[src/rtl/img_buf_streamer.sv]
// Image buffer read streamer: fetches a run of rows and unpacks each into pixels, LSB first.
// Optional IMG_STREAM_PREFETCH_EN adds a second row register so rows stream back-to-back.
module img_buf_streamer #(
  parameter int PIX_W  = 8,
  parameter int WORD_W = 640,
  parameter int ADDR_W = 9
) (
  input  logic              clk,
  input  logic              rst,
  input  logic              start,
  input  logic [ADDR_W-1:0] base_row,
  input  logic [ADDR_W:0]   num_rows,
  output logic              busy,
  output logic              done,
  output logic [ADDR_W-1:0] buf_raddr,
  input  logic [WORD_W-1:0] buf_rdata,
  output logic [PIX_W-1:0]  pix_data,
  output logic              pix_valid,
  input  logic              pix_ready,
  output logic              pix_eol,
  output logic              pix_eof
);

  localparam int PPR   = WORD_W / PIX_W;
  localparam int CNT_W = (PPR > 1) ? $clog2(PPR) : 1;
  localparam logic [CNT_W-1:0]  LAST_PIX = CNT_W'(PPR - 1);
  localparam logic [CNT_W-1:0]  PEN_PIX  = CNT_W'((PPR > 1) ? PPR - 2 : 0);
  localparam logic              ONE_PIX  = (PPR == 1);
  localparam logic [ADDR_W:0]   MAX_ROWS = {1'b1, {ADDR_W{1'b0}}};
  localparam logic [ADDR_W:0]   ROW_ONE  = (ADDR_W+1)'(1);
  localparam logic [ADDR_W:0]   ROW_TWO  = (ADDR_W+1)'(2);

  typedef enum logic [2:0] {IDLE, FETCH, LOAD, STREAM, DONE} state_t;

  state_t              state_r;
  logic [WORD_W-1:0]   shift_r;
  logic [CNT_W-1:0]    pix_cnt_r;
  logic [ADDR_W:0]     rows_left_r;
  logic [ADDR_W-1:0]   fetch_addr_r;
  logic [ADDR_W:0]     n_sat_s;
  logic                hs_s;
  logic                last_pix_s;
`ifdef IMG_STREAM_PREFETCH_EN
  logic [WORD_W-1:0]   nxt_row_r;
  logic                nxt_vld_r;
  logic [1:0]          pf_stage_r;
  logic [ADDR_W:0]     fetch_left_r;
`endif

  assign n_sat_s    = (num_rows > MAX_ROWS) ? MAX_ROWS : num_rows;
  assign hs_s       = pix_valid & pix_ready;
  assign last_pix_s = (pix_cnt_r == LAST_PIX);
  assign pix_data   = shift_r[PIX_W-1:0];

  // Transfer FSM, row shift register and all registered outputs.
  always_ff @(posedge clk) begin
    if (rst) begin
      state_r      <= IDLE;
      shift_r      <= {WORD_W{1'b0}};
      pix_cnt_r    <= {CNT_W{1'b0}};
      rows_left_r  <= {(ADDR_W+1){1'b0}};
      fetch_addr_r <= {ADDR_W{1'b0}};
      busy         <= 1'b0;
      done         <= 1'b0;
      buf_raddr    <= {ADDR_W{1'b0}};
      pix_valid    <= 1'b0;
      pix_eol      <= 1'b0;
      pix_eof      <= 1'b0;
`ifdef IMG_STREAM_PREFETCH_EN
      nxt_row_r    <= {WORD_W{1'b0}};
      nxt_vld_r    <= 1'b0;
      pf_stage_r   <= 2'd0;
      fetch_left_r <= {(ADDR_W+1){1'b0}};
`endif
    end else begin
      done <= 1'b0;
      case (state_r)
        IDLE: begin
          if (start) begin
            if (n_sat_s == {(ADDR_W+1){1'b0}}) begin
              state_r <= DONE;
              done    <= 1'b1;
            end else begin
              state_r      <= FETCH;
              busy         <= 1'b1;
              buf_raddr    <= base_row;
              fetch_addr_r <= base_row + ADDR_W'(1);
              rows_left_r  <= n_sat_s;
`ifdef IMG_STREAM_PREFETCH_EN
              fetch_left_r <= n_sat_s - ROW_ONE;
`endif
            end
          end
        end
        FETCH: state_r <= LOAD;
        LOAD: begin
          state_r   <= STREAM;
          shift_r   <= buf_rdata;
          pix_cnt_r <= {CNT_W{1'b0}};
          pix_valid <= 1'b1;
          pix_eol   <= ONE_PIX;
          pix_eof   <= ONE_PIX && (rows_left_r == ROW_ONE);
        end
        STREAM: begin
          if (hs_s && last_pix_s) begin
            if (rows_left_r == ROW_ONE) begin
              state_r   <= DONE;
              busy      <= 1'b0;
              done      <= 1'b1;
              pix_valid <= 1'b0;
              pix_eol   <= 1'b0;
              pix_eof   <= 1'b0;
            end else begin
              rows_left_r <= rows_left_r - ROW_ONE;
`ifdef IMG_STREAM_PREFETCH_EN
              // Next row is already resident; hand it over with no bubble.
              shift_r     <= nxt_row_r;
              nxt_vld_r   <= 1'b0;
              pix_cnt_r   <= {CNT_W{1'b0}};
              pix_eol     <= ONE_PIX;
              pix_eof     <= ONE_PIX && (rows_left_r == ROW_TWO);
`else
              state_r      <= FETCH;
              buf_raddr    <= fetch_addr_r;
              fetch_addr_r <= fetch_addr_r + ADDR_W'(1);
              pix_valid    <= 1'b0;
              pix_eol      <= 1'b0;
              pix_eof      <= 1'b0;
`endif
            end
          end else if (hs_s) begin
            shift_r   <= shift_r >> PIX_W;
            pix_cnt_r <= pix_cnt_r + CNT_W'(1);
            pix_eol   <= (pix_cnt_r == PEN_PIX);
            pix_eof   <= (pix_cnt_r == PEN_PIX) && (rows_left_r == ROW_ONE);
          end else begin
            shift_r <= shift_r;
          end
        end
        DONE: state_r <= IDLE;
        default: state_r <= IDLE;
      endcase
`ifdef IMG_STREAM_PREFETCH_EN
      // Prefetch pipe: address out, RAM read, capture into the spare row register.
      if (pf_stage_r == 2'd2) begin
        nxt_row_r  <= buf_rdata;
        nxt_vld_r  <= 1'b1;
        pf_stage_r <= 2'd0;
      end else if (pf_stage_r == 2'd1) begin
        pf_stage_r <= 2'd2;
      end else if (state_r == STREAM && fetch_left_r != {(ADDR_W+1){1'b0}} && !nxt_vld_r) begin
        buf_raddr    <= fetch_addr_r;
        fetch_addr_r <= fetch_addr_r + ADDR_W'(1);
        fetch_left_r <= fetch_left_r - ROW_ONE;
        pf_stage_r   <= 2'd1;
      end else begin
        pf_stage_r <= pf_stage_r;
      end
`endif
    end
  end

endmodule

[config.mk]
export PLATFORM = ihp-sg13g2
export DESIGN_NAME = img_buf_streamer
export DESIGN_NICKNAME = d
export VERILOG_FILES = /design/src/rtl/img_buf_streamer.sv
export SDC_FILE = /design/constraint.sdc
export NUM_CORES = 2
export LEC_CHECK = 0
export BUFFER_PORTS_ARGS = -buffer_cell sg13g2_buf_1
export CORE_AREA = 25 25 383 386
export CTS_CLUSTER_DIAMETER = 120
export DETAILED_ROUTE_END_ITERATION = 8
export DIE_AREA = 0 0 408 411
export GPL_TIMING_DRIVEN = 0
export PLACE_DENSITY_LB_ADDON = 0.15
export SYNTH_ARGS = -nofsm -noshare
export SYNTH_HDL_FRONTEND = slang
export SYNTH_SLANG_ARGS = --single-unit
[constraint.sdc]
create_clock -name clk -period 1.4 [get_ports clk]
set_input_delay 0.14 -clock clk [delete_from_list [all_inputs] [get_ports clk]]
set_output_delay 0.14 -clock clk [all_outputs]
set_load 0.01 [all_outputs]
After elaboration in Yosys (flattened, before gate mapping)
Cells that the tools add are included.
- flip-flop bits (word level): 683
- latch bits: 0
- RAM bits: 0
- memory bits (read-only): 0
- output and inout bits: 22
- word-level logic and storage cells: 88
- memories: 0
- add/subtract/negate cells: 4
- multiply operators: 0
- div/mod/pow operators: 0
- order comparisons: 1
- equality and inequality tests: 14
- shift-type cells: 0
- muxes and demuxes: 45
- bitwise operators: 1
- reductions and logical operators: 12
- operators with widths (kind ; number):
    $mux 640 ; 2
    $pmux 640 s2 ; 1
    $mux 9 ; 8
    $mux 10 ; 5
    $pmux 9 s2 ; 2
    $pmux 10 s2 ; 1
    $add 9x1->9 const B ; 2
    $eq 7x7->1 const B ; 2
    $mux 7 ; 2
    $ne 2x2->1 const B ; 7
    $pmux 7 s2 ; 1
    $mux 1 ; 13
    $mux 3 ; 4
    $pmux 3 s4 ; 1
    $eq 10x1->1 const B ; 1
    $gt 10x10->1 const B ; 1
    $logic_not 10->1 ; 1
    $pmux 1 s2 ; 5
    $reduce_and 5->1 ; 2
    $sub 10x1->10 const B ; 1
    $add 7x1->7 const B ; 1
    $eq 3x2->1 const B ; 2
    $reduce_and 2->1 ; 3
    $reduce_bool 2->1 ; 2
    other kinds (6) ; 7

Depth between registers and ports, before layout
- word-level depth: 6
- gate-level depth with buffers: 12
- mapped depth without buffers: 6

Worst setup path before layout
Ideal clock, no wire load.
- path type: flip-flop to flip-flop
- start point: reg pix_cnt_r[0]
- end point: reg buf_raddr[3]
- library setup time: 124 ps
- arrival: 1340 ps
- data required time: 1276 ps
- setup slack: -64 ps
- cell stages (with the launch flop): 12
- buffers on the path: 5
- cells stage by stage: dfrbpq_1 -> buf_16 -> nand3_1 -> or4_1 -> buf_4 -> a221oi_1 -> buf_2 -> and2_2 -> buf_8 -> buf_16 -> o21ai_1 -> a21oi_2
- cells in the longest elaborated chain, start to end: 4
- RTL lines (item ; line ; text):
    start, declared ; 37 ; logic [CNT_W-1:0] pix_cnt_r;
    start signal, assigned ; 60 ; pix_cnt_r <= {CNT_W{1'b0}};
    start signal, assigned ; 99 ; pix_cnt_r <= {CNT_W{1'b0}};
    start signal, assigned ; 133 ; pix_cnt_r <= pix_cnt_r + CNT_W'(1);
    $eq 7x7->1 ; 52 ; assign last_pix_s = (pix_cnt_r == LAST_PIX);
    $logic_and 1x1->1 ; 105 ; if (hs_s && last_pix_s) begin
    $ne 2x2->1 (no line) ; -- ;
    $reduce_and 5->1 (no line) ; -- ;
    end signal, assigned ; 65 ; buf_raddr <= {ADDR_W{1'b0}};
    end signal, assigned ; 86 ; buf_raddr <= base_row;
    end signal, assigned ; 124 ; buf_raddr <= fetch_addr_r;
    end, declared ; 15 ; output logic [ADDR_W-1:0] buf_raddr,
Every way passes these cells.
A chain may end at the register's enable or synchronous reset.

Final worst setup path
- start point: reg state_r[2]
- end point: reg shift_r[198]
- cells in the longest elaborated chain, start to end: 3
- elaborated cells between the ends (all ways): 7
- those cells by class: 4 x eq/ne; 1 x mux; 2 x reduce/logical
- RTL lines (item ; line ; text):
    start, declared ; 35 ; state_t state_r;
    start signal, assigned ; 58 ; state_r <= IDLE;
    start signal, assigned ; 81 ; state_r <= DONE;
    start signal, assigned ; 84 ; state_r <= FETCH;
    $eq 3x2->1 ; 77 ; case (state_r)
    $ne 2x2->1 (no line) or $reduce_bool 2->1 (tied branches) ; -- ;
    $reduce_and 3->1 (no line) ; -- ;
    end signal, assigned ; 59 ; shift_r <= {WORD_W{1'b0}};
    end signal, assigned ; 98 ; shift_r <= buf_rdata;
    end signal, assigned ; 132 ; shift_r <= shift_r >> PIX_W;
    end, declared ; 36 ; logic [WORD_W-1:0] shift_r;
Several ways; a longest one is shown, not always the timed one.

==> impl_results.rst <==
.. list-table::
   :header-rows: 1

   * - Metric
     - Value
   * - Final cell count without fillers
     - 5934
   * - Slowest Stage Delay on Critical Path
     - 0.20 ns
   * - Violations in the final reports
     - max-fanout violations, negative setup slack
   * - Layout overhead on the synthesized area
     - 47.5%
   * - Diode count
     - 0
   * - Worst Setup Start Kind
     - flip-flop
   * - Area of the die
     - ~170000 sq um
   * - Leakage dissipation
     - 2790 nW
   * - Worst min path class
     - in2reg
   * - Flip-flop and latch count after synthesis
     - just under 700
   * - Detailed-route vias per instance
     - 5.67
   * - Critical Path Most Common Cell
     - sg13g2_buf_16
   * - Longest Clk Path Bufs
     - 3
   * - Via count of the first global-routing pass
     - 33140
   * - Number of cells traversed by the worst hold path
     - 4
   * - Mapped Cells
     - 3859
   * - Max-Cap Viols
     - 0
   * - Cell Chain, Critical Path
     - nand3b_1, buf_8, or4_1, o21ai_1, buf_8, buf_16, buf_16, buf_16, buf_16, buf_16, buf_16, buf_16, nor2_1, nor3_1
   * - Post-layout instance area
     - approximately 100000 sq um
   * - R2R depth
     - 14
   * - Area of the core region
     - 128000 sq um
   * - Largest net degree at the start of global routing
     - 17
   * - Clock root buffer
     - sg13g2_buf_16
   * - Effective utilization at floorplan
     - 0.516
   * - Hold Path Origin
     - buf_rdata[105]
   * - TritonCTS sink count
     - 683
   * - Crit path capture type
     - flip-flop
   * - Mapped Area
     - between 60000 and 70000 sq um
   * - RSZ-0062 raised after global routing
     - true
   * - Largest cells by area after synthesis
     - sg13g2_dfrbpq_1, sg13g2_mux2_1, sg13g2_nor2_1
   * - Most instantiated flip-flop cell in the synthesis netlist
     - sg13g2_dfrbpq_1
   * - Tapcell Cnt
     - 0
   * - Portion of the post-synthesis area used by sequential elements
     - 0.505
   * - Final number of hold-violating endpoints
     - 0
   * - Source of the worst register-to-register timing path
     - state_r[2]$_SDFFE_PP0P_
   * - Later-pin clock latency in the skew report
     - 0.36 ns
   * - Final Max Slew Viols
     - 0
   * - Highest net fanout along the worst path
     - 8
   * - R2R Path End
     - shift_r[198]$_SDFFE_PP0P_
   * - Most common cell in the netlist
     - sg13g2_nor2_1
   * - Worst path required time
     - between 1.5 and 2 ns
   * - Antenna viol nets, final
     - 0
   * - Crit path time final
     - 1.72 ns
   * - Worst-case clock skew
     - 0.0314 ns
   * - Area share of the leading cell type in the synthesized netlist
     - 0.505
   * - CP max stage cell
     - sg13g2_or4_1
   * - Clock transition time at the flip-flop clock pins of the worst setup and hold paths
     - 0.03 ns
   * - Buffers on Ports
     - around 680
   * - Antenna violations before repair
     - 4
   * - Worst Path Class, Setup
     - reg2reg
   * - Synthesized area per cell
     - 17.2 sq um
   * - Number of max-fanout violations in the final report
     - 1
   * - Die Y
     - 411 um
   * - Depth of the CTS H-tree
     - 4
   * - HPWL Detailed
     - 136000 um
   * - Slew @ Worst Pin
     - 0.293 ns
   * - Vias post-DR
     - 33618
   * - Fill cells
     - 5071
   * - Biggest area consumer among synthesized cells
     - sg13g2_dfrbpq_1
   * - Distinct cell type count of the synthesized netlist
     - 36
   * - Row Count
     - 95
   * - First-pass GRT wire length
     - approximately 250000 um
   * - Fin crit share
     - 1.23
   * - WHS Endpoint
     - shift_r[105]$_SDFFE_PP0P_
   * - Number of buffers inserted during clock tree synthesis
     - 103
   * - Minimum setup slack among reg-to-reg paths
     - -0.32 ns
   * - Count of yosys warnings during synthesis
     - 1
   * - List of most frequent post-synthesis cells
     - sg13g2_nor2_1, sg13g2_dfrbpq_1, sg13g2_nor3_1, sg13g2_mux2_1, sg13g2_buf_1
   * - Overall die width
     - 408 um
   * - Overflow after GRT
     - 0
   * - Total routing usage reported by global routing
     - 0.129
   * - Total number of nets in the final design
     - 6588
   * - Final-report setup violation count
     - just under 700
   * - Slew headroom
     - 0.883
   * - Maximum operating frequency
     - 581 MHz
   * - Setup slack of the critical path after layout
     - -0.321 ns
   * - I/O pin total
     - approximately 690
   * - Signal arrival time at the worst endpoint
     - slightly below 2 ns
   * - Run status
     - complete, but fails checks
   * - DP Area
     - 78300 sq um
   * - Share of post-route cells with drive strength above 1
     - 0.209
   * - Maximum ir drop on the vdd rail
     - 0.0160 V
   * - Pre-antenna DRT Iters
     - 5
   * - Post-route DRC violation count
     - 0
   * - Final routed wirelength across all metal layers
     - roughly 180000 um
   * - Average wire per cell in the routed design
     - 31.1 um
   * - Final RePlAce weighted congestion
     - 0.596
   * - Placed Cells incl. Taps
     - 5516
   * - CTS tree
     - built
   * - PwrDens
     - 594 nW/um^2
   * - DR iter-0 viols
     - 2373
-- timing repair --
action	4_1_cts	5_1_grt
endpoints found under the hold margin	46	170
setup endpoints to repair	677	677
pin swaps	200	351
hold buffers	46	170
setup buffers	30	70
resized for setup	593	789
-- layout make-up --
class,count,area (sq um),area share
buffer,340,5110,0.0523
clock buffer,114,5170,0.0529
inverter,8,43.5,0.000446
multi-input combinational,2816,33000,0.338
sequential,683,33500,0.343
tie,683,4960,0.0508
timing repair buffer,1290,16000,0.163
-- sequential cells by signal (all words and copies together), names as in the netlist --
| name | cells |
|---|---|
| pix_cnt_r | 7 |
| busy | 1 |
| pix_eof | 1 |
| fetch_addr_r | 9 |
| pix_eol | 1 |
| done | 1 |
| buf_raddr | 9 |
| rows_left_r | 10 |
| shift_r | 640 |
| pix_valid | 1 |
| state_r | 3 |
-- worst max path at each step --
| stage | to | startpoint | slack (ns) |
|---|---|---|---|
| final | shift_r[198]$_SDFFE_PP0P_ | state_r[2]$_SDFFE_PP0P_ | -0.32 |
| after global routing | shift_r[394]$_SDFFE_PP0P_ | state_r[1]$_SDFFE_PP0P_ | -0.41 |
| after CTS | shift_r[435]$_SDFFE_PP0P_ | state_r[0]$_SDFFE_PP0P_ | -0.32 |
| after detailed placement | shift_r[530]$_SDFFE_PP0P_ | state_r[0]$_SDFFE_PP0P_ | -1.52 |
| after global placement | shift_r[520]$_SDFFE_PP0P_ | state_r[2]$_SDFFE_PP0P_ | -0.28 |
| after floorplan | buf_raddr[3]$_SDFFE_PP0P_ | pix_cnt_r[5]$_SDFFE_PP0P_ | -0.03 |
-- stage by stage --
| step | hold slack, ns | total power (W) | util | setup slack, ns | setup TNS, ns |
|---|---|---|---|---|---|
| detailed placement | 0.286 | 0.0366 | 0.610 | -1.52 | -571.46 |
| floorplan | 0.254 | 0.0344 | - | -0.0322 | -0.313 |
| global placement | 0.290 | 0.0361 | 0.594 | -0.281 | -150.77 |
| finish | 0.0726 | 0.0580 | 0.762 | -0.321 | -127.59 |
| global route | -0.0422 | 0.0596 | 0.762 | -0.414 | -178.61 |
| CTS | 0.0000689 | 0.0555 | 0.687 | -0.315 | -151.23 |
-- critical path: cells and delay by family, from the launching register on --
| family | cells | cell delay, ns |
|---|---|---|
| buf+inv | 9 | 0.75 |
| simple gates | 4 | 0.47 |
| flops | 1 | 0.18 |
| compound gates | 1 | 0.15 |
-- cell families (layout without fill, tap and decap cells) --
kind of cell / after synthesis / count (layout) / share of synthesized area
multiplexers: 639 / 639 / 0.175
flip-flops: 683 / 683 / 0.505
other: 1 / 683 / 0.000110
AND/OR/NAND/NOR: 2072 / 2072 / 0.250
XOR/XNOR: 10 / 10 / 0.00219
buffers and inverters: 359 / 1752 / 0.0534
AO/OA/AOI/OAI: 95 / 95 / 0.0142
-- metal layers --
layer | wire (um) | track usage | up-vias
Metal5 | 127 | 0 | -
Metal4 | 8340 | 0.00203 | 18
Metal3 | 78000 | 0.206 | 1007
Metal2 | 98300 | 0.319 | 15589
Metal1 | - | - | 17004
-- cells in the final DEF, fill, tap and decap left out, drive strengths merged, types with 3 or more instances in the layout --
cell         count
a21o             5
a21oi           40
a221oi           3
a22oi           18
and2             8
and3             5
and4             4
buf           1528
dfrbpq         683
dlygate4sd3    216
inv              8
mux2           639
nand2           27
nand2b          13
nand3           10
nand4            7
nor2          1322
nor2b            6
nor3           653
nor4             5
o21ai           29
or2              5
or4              4
tiehi          683
xor2             8
-- report_power, final --
part           total, W  internal [W]  switching [W]
Sequential       0.0299        0.0291       0.000752
Clock            0.0179        0.0118        0.00609
Combinational    0.0102       0.00553        0.00468
No activity file was read; power rests on OpenSTA's default activity.
